<file path="config.mk">
export PLATFORM = ihp-sg13g2
export DESIGN_NAME = uart_rx_oversampled
export DESIGN_NICKNAME = d
export VERILOG_FILES = /design/src/rtl/uart_pkg.sv /design/src/rtl/uart_rx_sync.sv /design/src/rtl/uart_rx_oversampled.sv
export SDC_FILE = /design/constraint.sdc
export NUM_CORES = 1
export LEC_CHECK = 0
export BUFFER_PORTS_ARGS = -buffer_cell sg13g2_buf_2
export CAP_MARGIN = 20
export CORE_UTILIZATION = 59
export CTS_BUF_LIST = sg13g2_buf_8
export CTS_CLUSTER_SIZE = 7
export DETAILED_ROUTE_END_ITERATION = 6
export PLACE_DENSITY = 0.82
export RECOVER_POWER = 50
export SLEW_MARGIN = 20
export SYNTH_ARGS = -nofsm -noshare
export SYNTH_HDL_FRONTEND = slang
export SYNTH_SLANG_ARGS = --single-unit
export TNS_END_PERCENT = 100
</file>
<file path="constraint.sdc">
create_clock -name clk -period 1.1 [get_ports clk]
set_input_delay 0.165 -clock clk [delete_from_list [all_inputs] [get_ports clk]]
set_output_delay 0.165 -clock clk [all_outputs]
set_load 0.05 [all_outputs]
</file>
<file path="src/rtl/uart_pkg.sv">
// uart_pkg: shared receiver state encoding, default sizes and sample-point helper
package uart_pkg;
  typedef enum logic [2:0] {IDLE, START, DATA, PARITY, STOP} rx_state_t;
  localparam int DEF_OVERSAMPLE = 16;
  localparam int DEF_DATA_BITS = 8;
  function automatic int mid_sample(input int oversample);
    return oversample / 2;
  endfunction
endpackage

</file>
<file path="src/rtl/uart_rx_sync.sv">
// uart_rx_sync: rx synchroniser with falling-edge detect and baud_clk rising-edge tick
module uart_rx_sync #(
  parameter int SYNC_STAGES = 2
) (
  input  logic clk,
  input  logic rst,
  input  logic rx,
  input  logic baud_clk,
  input  logic restart,
  output logic rx_s,
  output logic fall,
  output logic tick
);
  logic [SYNC_STAGES-1:0] sync_q;
  logic rx_prev;
  logic baud_prev;
  // synchronise rx, delay it once for edge detect, and remember baud_clk; a restart forgets the old baud phase
  always_ff @(posedge clk) begin
    if (rst) begin
      sync_q <= '1;
      rx_prev <= 1'b1;
      baud_prev <= 1'b0;
    end else begin
      sync_q <= {sync_q[SYNC_STAGES-2:0], rx};
      rx_prev <= rx_s;
      baud_prev <= restart ? 1'b0 : baud_clk;
    end
  end
  assign rx_s = sync_q[SYNC_STAGES-1];
  assign fall = rx_prev & ~rx_s;
  assign tick = baud_clk & ~baud_prev & ~restart;
endmodule

</file>
<file path="src/rtl/uart_rx_oversampled.sv">
// uart_rx_oversampled: oversampled UART receiver with valid/ready output; UART_RX_PARITY_EN adds a parity bit and parity_err
module uart_rx_oversampled
  import uart_pkg::*;
#(
  parameter int DATA_BITS = DEF_DATA_BITS,
  parameter int OVERSAMPLE = DEF_OVERSAMPLE,
  parameter int SYNC_STAGES = 2
`ifdef UART_RX_PARITY_EN
  , parameter bit PARITY_ODD = 1'b0
`endif
) (
  input  logic                 clk,
  input  logic                 rst,
  input  logic                 rx,
  input  logic                 baud_clk,
  output logic                 restart_baud_clk,
  output logic [DATA_BITS-1:0] rx_data,
  output logic                 rx_valid,
  input  logic                 rx_ready,
  output logic                 frame_err,
  output logic                 overrun,
  output logic                 busy
`ifdef UART_RX_PARITY_EN
  , output logic               parity_err
`endif
);
  localparam int TW = $clog2(OVERSAMPLE) + 1;
  localparam int BW = $clog2(DATA_BITS + 1);
  localparam logic [TW-1:0] MID_LAST = TW'(mid_sample(OVERSAMPLE) - 1);
  localparam logic [TW-1:0] BIT_LAST = TW'(OVERSAMPLE - 1);
  localparam logic [BW-1:0] LAST_BIT = BW'(DATA_BITS - 1);
  rx_state_t state, state_n;
  logic [TW-1:0] tick_cnt;
  logic [BW-1:0] bit_cnt;
  logic [DATA_BITS-1:0] shift_reg;
  logic rx_s, fall, tick, mid_hit, bit_hit, par_ok;
  uart_rx_sync #(.SYNC_STAGES(SYNC_STAGES)) u_sync (
    .clk(clk),
    .rst(rst),
    .rx(rx),
    .baud_clk(baud_clk),
    .restart(restart_baud_clk),
    .rx_s(rx_s),
    .fall(fall),
    .tick(tick)
  );
  assign mid_hit = tick && tick_cnt == MID_LAST;
  assign bit_hit = tick && tick_cnt == BIT_LAST;
  assign busy = state != IDLE;
`ifdef UART_RX_PARITY_EN
  localparam rx_state_t AFTER_DATA = PARITY;
  logic par_bit;
  assign par_ok = (^shift_reg ^ par_bit) == PARITY_ODD;
  // capture the parity bit and flag a mismatch only when the stop bit is good
  always_ff @(posedge clk) begin
    if (rst) begin
      par_bit <= 1'b0;
      parity_err <= 1'b0;
    end else begin
      parity_err <= state == STOP && bit_hit && rx_s && !par_ok;
      if (state == PARITY && bit_hit) par_bit <= rx_s;
    end
  end
`else
  localparam rx_state_t AFTER_DATA = STOP;
  assign par_ok = 1'b1;
`endif
  // frame sequencing: start is checked mid-bit, later bits one full bit apart
  always_comb begin
    state_n = state;
    case (state)
      IDLE:    state_n = fall ? START : IDLE;
      START:   state_n = mid_hit ? (rx_s ? IDLE : DATA) : START;
      DATA:    state_n = (bit_hit && bit_cnt == LAST_BIT) ? AFTER_DATA : DATA;
      PARITY:  state_n = bit_hit ? STOP : PARITY;
      STOP:    state_n = bit_hit ? IDLE : STOP;
      default: state_n = IDLE;
    endcase
  end
  // state register
  always_ff @(posedge clk) state <= rst ? IDLE : state_n;
  // counters, deserialiser and output handshake; a good byte may load in the same cycle the old one is accepted
  always_ff @(posedge clk) begin
    if (rst) begin
      restart_baud_clk <= 1'b0;
      rx_data <= '0;
      rx_valid <= 1'b0;
      frame_err <= 1'b0;
      overrun <= 1'b0;
      tick_cnt <= '0;
      bit_cnt <= '0;
      shift_reg <= '0;
    end else begin
      restart_baud_clk <= state == IDLE && fall;
      frame_err <= 1'b0;
      overrun <= 1'b0;
      if (rx_valid && rx_ready) rx_valid <= 1'b0;
      if (state == IDLE) begin
        tick_cnt <= '0;
        bit_cnt <= '0;
      end else if (tick) begin
        tick_cnt <= (state == START ? mid_hit : bit_hit) ? '0 : tick_cnt + 1'b1;
      end
      if (state == DATA && bit_hit) begin
        shift_reg <= {rx_s, shift_reg[DATA_BITS-1:1]};
        bit_cnt <= bit_cnt + 1'b1;
      end
      if (state == STOP && bit_hit) begin
        if (!rx_s) begin
          frame_err <= 1'b1;
        end else if (par_ok) begin
          if (rx_valid && !rx_ready) begin
            overrun <= 1'b1;
          end else begin
            rx_data <= shift_reg;
            rx_valid <= 1'b1;
          end
        end
      end
    end
  end
endmodule

</file>
# ---- Word-level counts from Yosys, hierarchy flattened
# Index checks and enable logic that the tools add are counted.
dict set report totals {
  out_inout_bits 13
  elab_cells 63
  reg_bits 36
  inputBits 5
}
dict set report op_classes {
  muxes 17
  n_reduce_logical 17
  bitwise 8
  n_eq_ne 7
  n_addsub 2
}
# cell n
set op_table {}
lappend op_table {{$pmux W3 S5} 1}
lappend op_table {{$mux W3} 3}
lappend op_table {{$logic_and A1 B1 Y1} 8}
lappend op_table {{$mux W1} 8}
lappend op_table {{$mux W4} 2}
lappend op_table {{$eq A3 B2 Y1 const B} 2}
lappend op_table {{$reduce_or A2 Y1} 3}
lappend op_table {{$add A5 B1 Y5 const B} 1}
lappend op_table {{$eq A5 B3 Y1 const B} 1}
lappend op_table {{$eq A5 B4 Y1 const B} 1}
lappend op_table {{$mux W5} 1}
lappend op_table {{$not A1 Y1} 5}
lappend op_table {{$add A4 B1 Y4 const B} 1}
lappend op_table {{$eq A4 B3 Y1 const B} 1}
lappend op_table {{$mux W2} 2}
lappend op_table {{$and A1 B1 Y1} 3}
lappend op_table {{$eq A3 B1 Y1 const B} 1}
lappend op_table {{$eq A3 B3 Y1 const B} 1}
lappend op_table {{$logic_not A3 Y1} 1}
lappend op_table {{$reduce_and A3 Y1} 1}
lappend op_table {{$reduce_bool A3 Y1} 1}
lappend op_table {{$reduce_or A3 Y1} 1}
lappend op_table {{$reduce_bool A2 Y1} 1}
lappend op_table {{$logic_not A1 Y1} 1}

# ---- Logic depth before layout (Yosys ltp)
# Gate-level depths: netlist (run 1).
dict set report logic_depth {
  depth_word 7
  depth_mapped 5
  depth_no_buf 4
}

# ---- By module
# From an unflattened synthesis (run 1), not the netlist that was laid out.
dict set report hier_totals {
  cells_unflattened 168
  area_unflattened_um2 3111.7
}
# mod area_per_inst_um2 instances seq_area_each_um2 cells_each
set modules_own_cells {}
lappend modules_own_cells {uart_rx_oversampled 2848.6 1 1567.6 156}
lappend modules_own_cells {uart_rx_sync 263.1 1 196.0 12}

# ---- Worst setup path before layout (run 1)
# OpenSTA, ideal clock, no wires.
dict set report synth_path {
  path_kind {reg2reg}
  start {register restart_baud_clk}
  end {register shift_reg[1]}
  setup_slack_ns -0.073
  synth_period_minus_slack_ns 1.173
  n_path_buf 1
  required_time_ns 0.982
  arrival_ns 1.055
  setup_ns 0.118
  path_stages_with_launch 6
  cell_sequence {dfrbpq_1 nand2b_2 nor4_2 nand3_1 buf_4 mux2_1}
}
dict set report synth_between {
  elab_chain_len 4
}
# element line_no
set synth_lines {}
lappend synth_lines {{from (decl)} uart_rx_oversampled.sv:16} ;# output logic restart_baud_clk,
lappend synth_lines {{from (signal assigned)} uart_rx_oversampled.sv:94} ;# restart_baud_clk <= state == IDLE && fall;
lappend synth_lines {{$not A1 Y1} uart_rx_sync.sv:31} ;# assign tick = baud_clk & ~baud_prev & ~restart;
lappend synth_lines {{$and A1 B1 Y1} uart_rx_sync.sv:31}
lappend synth_lines {{$logic_and A1 B1 Y1} uart_rx_oversampled.sv:48} ;# assign bit_hit = tick && tick_cnt == BIT_LAST;
lappend synth_lines {{$logic_and A1 B1 Y1} uart_rx_oversampled.sv:104} ;# if (state == DATA && bit_hit) begin
lappend synth_lines {{to (signal assigned)} uart_rx_oversampled.sv:105} ;# shift_reg <= {rx_s, shift_reg[DATA_BITS-1:1]};
lappend synth_lines {{to (decl)} uart_rx_oversampled.sv:35} ;# logic [DATA_BITS-1:0] shift_reg;
# Every way passes these cells.
# A chain may end at the register's enable or synchronous reset.

# ---- Worst setup path in the final report (run 1)
dict set report layout_path {
  start {register restart_baud_clk}
  end {register bit_cnt[2]}
}
dict set report layout_between {
  elab_chain_len 5
  word_cells_on_any_way 6
  classes_between {1 x mux; 2 x bitwise; 3 x reduce/logical}
}
# element line_no
set layout_lines {}
lappend layout_lines {{$not A1 Y1 *} uart_rx_sync.sv:31}
lappend layout_lines {{$and A1 B1 Y1 *} uart_rx_sync.sv:31}
lappend layout_lines {{$logic_and A1 B1 Y1 *} uart_rx_oversampled.sv:48}
lappend layout_lines {{$logic_and A1 B1 Y1 *} uart_rx_oversampled.sv:104}
lappend layout_lines {{$mux W4 or $reduce_bool A2 Y1 (tied branches)} --}
lappend layout_lines {{to (signal assigned)} uart_rx_oversampled.sv:106} ;# bit_cnt <= bit_cnt + 1'b1;
lappend layout_lines {{to (decl)} uart_rx_oversampled.sv:34} ;# logic [BW-1:0] bit_cnt;
# Mark *: on every way between the ends. The rest lies on a longest branch, timed or not.

==> results_dict.tcl, run 1 <==
set metrics [dict create \
    cp_max_fo 5 \
    p_leak_uw 0.0818 \
    core_sq_um 4930 \
    pwr-share-seq 0.626 \
    critPathKind "flip-flop to flip-flop" \
    grt_max_degree 9 \
    mostFrequentLayoutCell "tiehi" \
    min_path_type "primary input to flip-flop" \
    drtAntennaViolNets 0 \
    row_count 18 \
    path_clk_slew_ns 0.03 \
    path_cells "nand2b_2 > nor4_2 > buf_2 > buf_2 > nand3_1 > mux2_1" \
    crit_slowest_cell "dfrbpq_2" \
    synth_compound_area_frac 0.0800 \
    synthMuxAreaShare 0.0575 \
    gp_congestion 0.480 \
    switching_share 0.150 \
    synth_simple_gate_area_frac 0.239 \
    fillers 204 \
    drive_gt1_frac 0.140 \
    fmax_mhz 935 \
    drt-wirelength-per-cell_microns 20.9 \
    top_level_ports 18 \
    synth_ff_type "dfrbpq_1" \
    clkPwrFrac 0.347 \
    cap_violations 0 \
    rsz0062_at_grt "yes" \
    finalMaxSlewViolations 0 \
    placed_cell_area_sq_um 3650 \
    combPwrFrac 0.027 \
    cts_max_level 3 \
    grt_pass1_vias 1394 \
    cp-start-kind "flip-flop" \
    ys_warn_count 1 \
    fin_crit_ns 1.07 \
    r2r-start "restart_baud_clk" \
    drtIter0Drc 125 \
    drc 0 \
    synth_xor_area_frac 0.0184 \
    clk_latency_ns 0.17 \
    ir_worst_vdd_mv 6.60 \
    ff_latch_area_sq_um 1770 \
    crit_family "simple AND/OR/NAND/NOR gates" \
    hold_viol_final 0 \
    drv_fanout 0 \
    dieHeight_microns 108 \
    syn_area_per_cell_sq_um 17.8 \
    antenna_found_initial 0 \
    io_buffers 17 \
    period_share 0.972 \
    grt_pass1_wl_microns 8700 \
    critPathBufInv 2 \
    path_common_cell "buf_2" \
    most-common-layout-cells "tiehi, dfrbpq_1, buf_1" \
    fp.dieW_microns 108 \
    syn_inst 177 \
    start_util 0.639 \
    multi_input_area_sq_um 1260 \
    slew_headroom 0.905 \
    yosysUniqueCellTypes 28 \
    nets 265 \
    powerDensity_nw_per_um2 711 \
    grt_util_all_layers 0.0671 \
    vias_per_cell 5.52 \
    finalSetupViolCount 0 \
    clockBufferDepth 2 \
    routed_wl_microns 5540 \
    dr.pass1.iters 4 \
    hold_start "rx" \
    taps 0 \
    dpl.hpwl_microns 4180 \
    crit_required_ns 1.15 \
    status "complete, no violations" \
    syn_area_sq_um 3150 \
    p_int_uw 2420 \
    critPathMaxStageDelay_ns 0.18 \
    cts.sinks 36 \
    endpoint_kind "flip-flop" \
    synth_seq_cells 36 \
    cts-root-buf "buf_8" \
    cts_tree "built" \
    crit_arrival_ns 1.12 \
    skew_ns 0.00393 \
    die-area_sq_um 11700 \
    cts_buffers 9 \
    tns_ns 0 \
    tightest_slew_ns 0.238 \
    overflow 0 \
    vias 1464 \
    antenna_cells 0 \
    design_area_sq_um 4000 \
    yosysSeqAreaShare 0.559 \
    power_switching_uw 426 \
    area_growth_pct 26.8 \
    synth_comb_area_leader "simple AND/OR/NAND/NOR gates" \
    crit_path_start "restart_baud_clk" \
]
-- metal layers --
layer | part of all wire | wire length, microns | track usage | up-vias
Metal4 | 0.048 | 268 | 0.00121 | 0
Metal2 | 0.54 | 2990 | 0.179 | 637
Metal5 | 0 | 0 | 0 | -
Metal1 | - | - | - | 775
Metal3 | 0.41 | 2280 | 0.0991 | 52
-- Yosys cell counts, drive strengths merged, types with 5 or more instances --
| library cell | instances | area, sq um |
|---|---|---|
| a21oi | 13 | 118 |
| nor2b | 12 | 109 |
| nand4 | 6 | 65.3 |
| nor2 | 12 | 87.1 |
| nor3 | 8 | 72.6 |
| buf | 11 | 88.9 |
| nand3 | 16 | 145 |
| nand2b | 5 | 50.8 |
| o21ai | 12 | 109 |
| dfrbpq | 36 | 1760 |
| mux2 | 10 | 181 |
| inv | 9 | 49.0 |
-- worst paths after layout --
| kind | end | slack (ns) | cells after the start |
|---|---|---|---|
| max | bit_cnt[2] | 0.03 | 6 |
| min reg2reg | u_sync.sync_q[1] | 0.29 | 1 |
| max reg2reg | bit_cnt[2] | 0.03 | 6 |
| min | u_sync.sync_q[0] | 0.16 | 2 |
-- stage by stage --
stage / total power (uW) / cells / worst slack (ns) / hold slack (ns) / utilization
global placement: 1860 / 239 / 0.0641 / 0.269 / 0.740
detailed placement: 1860 / 239 / 0.00715 / 0.279 / 0.740
CTS: 2850 / 258 / 0.00634 / 0.156 / 0.795
global route: 2910 / 265 / -0.0656 / 0.151 / 0.811
finish: 2840 / 265 / 0.0310 / 0.161 / 0.811
floorplan: 1840 / 212 / 0.0163 / 0.257 / -
-- timing repair --
item / in CTS / in global routing
hold buffers: 0 / 0
endpoints found under the setup margin: 1 / 21
pin swaps: 0 / 6
resized for setup: 0 / 8
setup buffers: 3 / 7
hold endpoints to repair: 0 / 0
-- power by group through the flow --
stage	logic, uW	clock network, uW	registers [uW]
after floorplan	47.2	0	1790
after global placement	68.2	0	1790
after detailed placement	70.1	0	1790
after CTS	70.4	1000	1780
after global routing	85.5	1050	1780
final	76.6	987	1780
-- worst register-to-register path, stage delays in order, from the launching register on --
cell and delay [ns]:
dfrbpq_2 0.18, nand2b_2 0.12, nor4_2 0.16, buf_2 0.14, buf_2 0.09, nand3_1 0.10, mux2_1 0.16
-- cell families after synthesis --
group | Yosys count
mux | 10
flops | 36
simple gates | 79
compound gates | 27
other cells | 1
xor+xnor | 4
buf+inv | 20
-- layout make-up --
| type | instances | share of cell area |
|---|---|---|
| Sequential cell | 36 | 0.442 |
| Clock inverter | 7 | 0.00953 |
| Inverter | 9 | 0.0123 |
| Tie cell | 36 | 0.0653 |
| Multi-Input combinational cell | 120 | 0.316 |
| Timing Repair Buffer | 48 | 0.102 |
| Clock buffer | 9 | 0.0531 |
(Power assumes the default switching activity.)
==> run 2: changes to the inputs <==
==> constraint.sdc (replaced) <==
create_clock -name clk -period 1.1 [get_ports clk]
set_input_delay 0.22 -clock clk [delete_from_list [all_inputs] [get_ports clk]]
set_output_delay 0.22 -clock clk [all_outputs]
set_load 0.05 [all_outputs]
==> run 2 against run 1 <==
The flow now finishes with violations (negative setup slack); utilization is 0.26 points lower; fmax shrank 3.9%; clock-buffer cell count stayed put; die area did not move; total power shrank 1.2%; setup slack worse by 0.044 ns; final area decreased by 0.32%; combinational power fell by 1%.
==> results_dict.tcl, run 2 (same netlist as run 1, synthesis figures left out) <==
set metrics [dict create \
    status "finished with violations" \
    setup_ws_ns -0.0125 \
    drc 0 \
    min_path_type "primary input to flip-flop" \
    drtIter0Drc 152 \
    period_share 1.01 \
    finalSetupViolCount 2 \
    fmax_mhz 899 \
    wl_metal2_microns 2970 \
    clockBufferDepth 2 \
    start_util 0.639 \
    endpoint_kind "flip-flop" \
    p_leak_uw 0.0852 \
    crit_required_ns 1.15 \
    tightest_slew_ns 0.223 \
    critPathMaxStageDelay_ns 0.23 \
    crit_slowest_cell "nor4_2" \
    cp-start-kind "flip-flop" \
    clk_latency_ns 0.17 \
    overflow 0 \
    wl_metal3_microns 2110 \
    violations "negative setup slack" \
    drv_fanout 0 \
    postLayoutCoreUtil 0.808 \
    die-area_sq_um 11700 \
    rsz0062_at_grt "yes" \
    grt_util_all_layers 0.0656 \
    taps 0 \
    cap_violations 0 \
    path_clk_slew_ns 0.03 \
    cts-root-buf "buf_8" \
    dpl_worst_slack_ns -0.0326 \
    path_cells "nand2b_2 > nor4_2 > nand3_1 > buf_2 > buf_8 > mux2_1" \
    cts_max_level 3 \
    crit_arrival_ns 1.16 \
    fillers 186 \
    gp_congestion 0.475 \
    routed_wl_microns 5440 \
    grt_max_degree 9 \
    top_level_ports 18 \
    grt_pass1_vias 1470 \
    wl_metal4_microns 350 \
    dr.pass1.iters 4 \
    drt-wirelength-per-cell_microns 20.8 \
    cts_buffers 9 \
    grt_pass1_wl_microns 8720 \
    antenna_found_initial 0 \
    dieHeight_microns 108 \
    vias_per_cell 5.80 \
    nets 264 \
    slew_headroom 0.911 \
    hold_viol_final 0 \
    skew_ns 0.00307 \
    critPathKind "flip-flop to flip-flop" \
    powerDensity_nw_per_um2 704 \
    mostFrequentLayoutCell "tiehi" \
    tns_ns -0.0156 \
    drtAntennaViolNets 0 \
    dpl.hpwl_microns 4020 \
    cts_tree "built" \
    r2r_setup_slack_ns -0.01 \
    fin_crit_ns 1.11 \
    finalMaxSlewViolations 0 \
    antenna_cells 0 \
    cp_max_fo 8 \
    drive_gt1_frac 0.111 \
    ir_worst_vdd_mv 4.18 \
    cts.sinks 36 \
    io_buffers 17 \
    area_growth_pct 26.4 \
    fp.dieW_microns 108 \
    most-common-layout-cells "tiehi, dfrbpq_1, buf_1" \
    row_count 18 \
    core_sq_um 4930 \
    vias 1513 \
]
## run 2: stage by stage
step	power (uW)	hold WS, ns	instance area, sq um	std cells
2_1_floorplan	1840	0.257	3410	212
3_3_place_gp	1860	0.272	3660	241
3_5_place_dp	1860	0.272	3660	241
4_1_cts	2820	0.210	3910	254
5_1_grt	2900	0.209	3990	261
6_report	2810	0.217	3990	261
## run 2: layer usage
| metal | share of wire | track usage | up-vias |
|---|---|---|---|
| Metal5 | 0.0020 | 0 | - |
| Metal3 | 0.39 | 0.0913 | 74 |
| Metal1 | - | - | 773 |
| Metal4 | 0.064 | 0.00121 | 2 |
| Metal2 | 0.55 | 0.182 | 664 |
## run 2: critical path: cells and delay by family (launching register included)
kind	cells	cell delay (ns)
buf+inv	2	0.20
flops	1	0.18
mux	1	0.14
simple gates	3	0.46
## run 2: timing repair
action	CTS	global route
hold buffers	0	0
endpoints found under the setup margin	2	24
pin swaps	0	13
setup buffers	0	7
resized for setup	2	8
hold endpoints to repair	0	0
cloned	0	0
## run 2: worst paths after layout
check / startpoint / end / cells past startpoint
setup / recovery: restart_baud_clk / shift_reg[5] / 6
hold / removal: rx / u_sync.sync_q[0] / 2
setup reg to reg: restart_baud_clk / shift_reg[5] / 6
hold reg to reg: u_sync.sync_q[0] / u_sync.sync_q[1] / 1
## run 2: power breakdown
group          switching (uW)  internal, uW  total [uW]
sequential               4.67          1770        1780
clock                     344           610         954
combinational            53.9          21.7        75.6
total                     402          2410        2810
## run 2: cell type report
cell class,instances,area [sq um],share of cell area
flip-flops and latches,36,1770,0.443
multi-input cells,120,1260,0.316
repair buffers,47,415,0.104
tie cells,36,261,0.0655
clock buffers,9,212,0.0533
inverters,9,49.0,0.0123
clock inverters,4,21.8,0.00546
==> run 3: changes to the inputs <==
--- a/config.mk
+++ b/config.mk
@@ -9,7 +9,6 @@
 export CAP_MARGIN = 20
-export CORE_UTILIZATION = 59
-export CTS_BUF_LIST = sg13g2_buf_8
+export CORE_UTILIZATION = 58
 export CTS_CLUSTER_SIZE = 7
 export DETAILED_ROUTE_END_ITERATION = 6
-export PLACE_DENSITY = 0.82
+export PLACE_DENSITY = 0.81
 export RECOVER_POWER = 50
--- a/constraint.sdc
+++ b/constraint.sdc
@@ -3,2 +3,2 @@
 set_output_delay 0.22 -clock clk [all_outputs]
-set_load 0.05 [all_outputs]
+set_load 0.1 [all_outputs]
==> run 3 against run 2 <==
The run still ends with negative setup slack unresolved; clock-buffer cell count up 3; die area up 1.2%; register-to-register slack about the same; critical path type unchanged; largest power group unchanged.
==> results_dict.tcl, run 3 (same netlist as run 1, synthesis figures left out) <==
set metrics [dict create \
    area_growth_pct 24.3 \
    drive_gt1_frac 0.165 \
    drv_fanout 0 \
    combPwrFrac 0.033 \
    dpl.hpwl_microns 4010 \
    grt_util_all_layers 0.0650 \
    taps 0 \
    period_share 1.02 \
    path_clk_slew_ns 0.04 \
    drtAntennaViolNets 0 \
    r2r_setup_slack_ns -0.02 \
    antenna_cells 0 \
    nets 260 \
    skew_ns 0.00641 \
    grt_util_metal3 0.0952 \
    ir_worst_vdd_mv 4.11 \
    drt-wirelength-per-cell_microns 20.8 \
    drtIter0Drc 180 \
    critPathKind "flip-flop to flip-flop" \
    finalSetupViolCount 2 \
    placed_cell_area_sq_um 3650 \
    status "finished with violations" \
    vias 1481 \
    cap_violations 0 \
    globalRoutemetal2Util 0.175 \
    dieHeight_microns 109 \
    drc 0 \
    switching_share 0.149 \
    fp.dieW_microns 109 \
    grt_busiest_layer "Metal2" \
    clockBufferDepth 2 \
    cts_tree "built" \
    metal4_usage 0.00121 \
    fin_crit_ns 1.12 \
    die-area_sq_um 11800 \
    cts_buffers 9 \
    clkPwrFrac 0.260 \
    vias_per_cell 5.70 \
    design_area_sq_um 3920 \
    dr.pass1.iters 4 \
    cp_max_fo 4 \
    crit_required_ns 1.19 \
    mostFrequentLayoutCell "tiehi" \
    crit_arrival_ns 1.21 \
    powerDensity_nw_per_um2 639 \
    tightest_slew_ns 0.222 \
    most-common-layout-cells "tiehi, dfrbpq_1, buf_1" \
    hold_viol_final 0 \
    min_path_type "primary input to flip-flop" \
    start_util 0.598 \
    total_power_uw 2510 \
    overflow 0 \
    violations "negative setup slack" \
    p_leak_uw 0.107 \
    cts_hold_buf 0 \
    cp-start-kind "flip-flop" \
    clk_latency_ns 0.22 \
    setup_ws_ns -0.0203 \
    slew_headroom 0.912 \
    grt_pass1_vias 1461 \
    pwr-share-seq 0.708 \
    gp_congestion 0.488 \
    antenna_found_initial 0 \
    cts_max_level 3 \
    top_level_ports 18 \
    dpl_worst_slack_ns -0.0116 \
    finalMaxSlewViolations 0 \
    io_buffers 17 \
    p_int_uw 2130 \
    fmax_mhz 893 \
    routed_wl_microns 5400 \
    row_count 19 \
    endpoint_kind "flip-flop" \
    grt_max_degree 9 \
    cts.sinks 36 \
    cts-root-buf "buf_4" \
    power_switching_uw 373 \
    grt_pass1_wl_microns 8760 \
    core_sq_um 5270 \
    rsz0062_at_grt "yes" \
]
run 3: repair_timing:
item                       4_1_cts  5_1_grt
pin swaps                        0        7
setup endpoints to repair       17       25
cloned                           0        0
setup buffers                    0        5
resized for setup                4        9
run 3: worst max-delay path, cell delays in order, from the launching register on:
cell      delay [ns]
dfrbpq_2        0.19
nand2b_2        0.14
nor4_2          0.18
buf_2           0.14
buf_2           0.10
nand3_1         0.09
mux2_1          0.16
run 3: layout make-up:
class	instances	area, sq um
Multi-Input combinational cell	120	1280
Tie cell	36	261
Timing Repair Buffer	43	390
Sequential cell	36	1770
Clock buffer	12	152
Fill cell	229	1360
Clock inverter	4	21.8
Inverter	9	49.0
run 3: through the flow:
| step | hold slack (ns) | utilization | TNS, ns | instances |
|---|---|---|---|---|
| floorplan | 0.257 | - | -0.251 | 212 |
| global placement | 0.263 | 0.693 | 0 | 239 |
| detailed placement | 0.266 | 0.693 | -0.0156 | 239 |
| CTS | 0.162 | 0.730 | 0 | 255 |
| global route | 0.149 | 0.743 | -0.971 | 260 |
| finish | 0.169 | 0.743 | -0.0315 | 260 |
run 3: worst paths after layout:
path / start / endpoint / cells past startpoint
max: restart_baud_clk / bit_cnt[2] / 6
min reg2reg: u_sync.rx_prev / restart_baud_clk / 1
min: rx / u_sync.sync_q[0] / 2
max reg2reg: restart_baud_clk / bit_cnt[2] / 6
run 3: power by group through the flow:
stage / Sequential, uW / Clock [uW] / Combinational, uW
detailed placement: 1790 / 0 / 74.4
global route: 1770 / 720 / 91.3
CTS: 1770 / 672 / 75.8
global placement: 1790 / 0 / 72.4
floorplan: 1790 / 0 / 50.9
finish: 1770 / 650 / 81.8
run 3: per-layer routing:
layer   part of all wire  wire, microns
Metal4             0.055            296
Metal2              0.52           2820
Metal5            0.0011              6
Metal3              0.42           2280
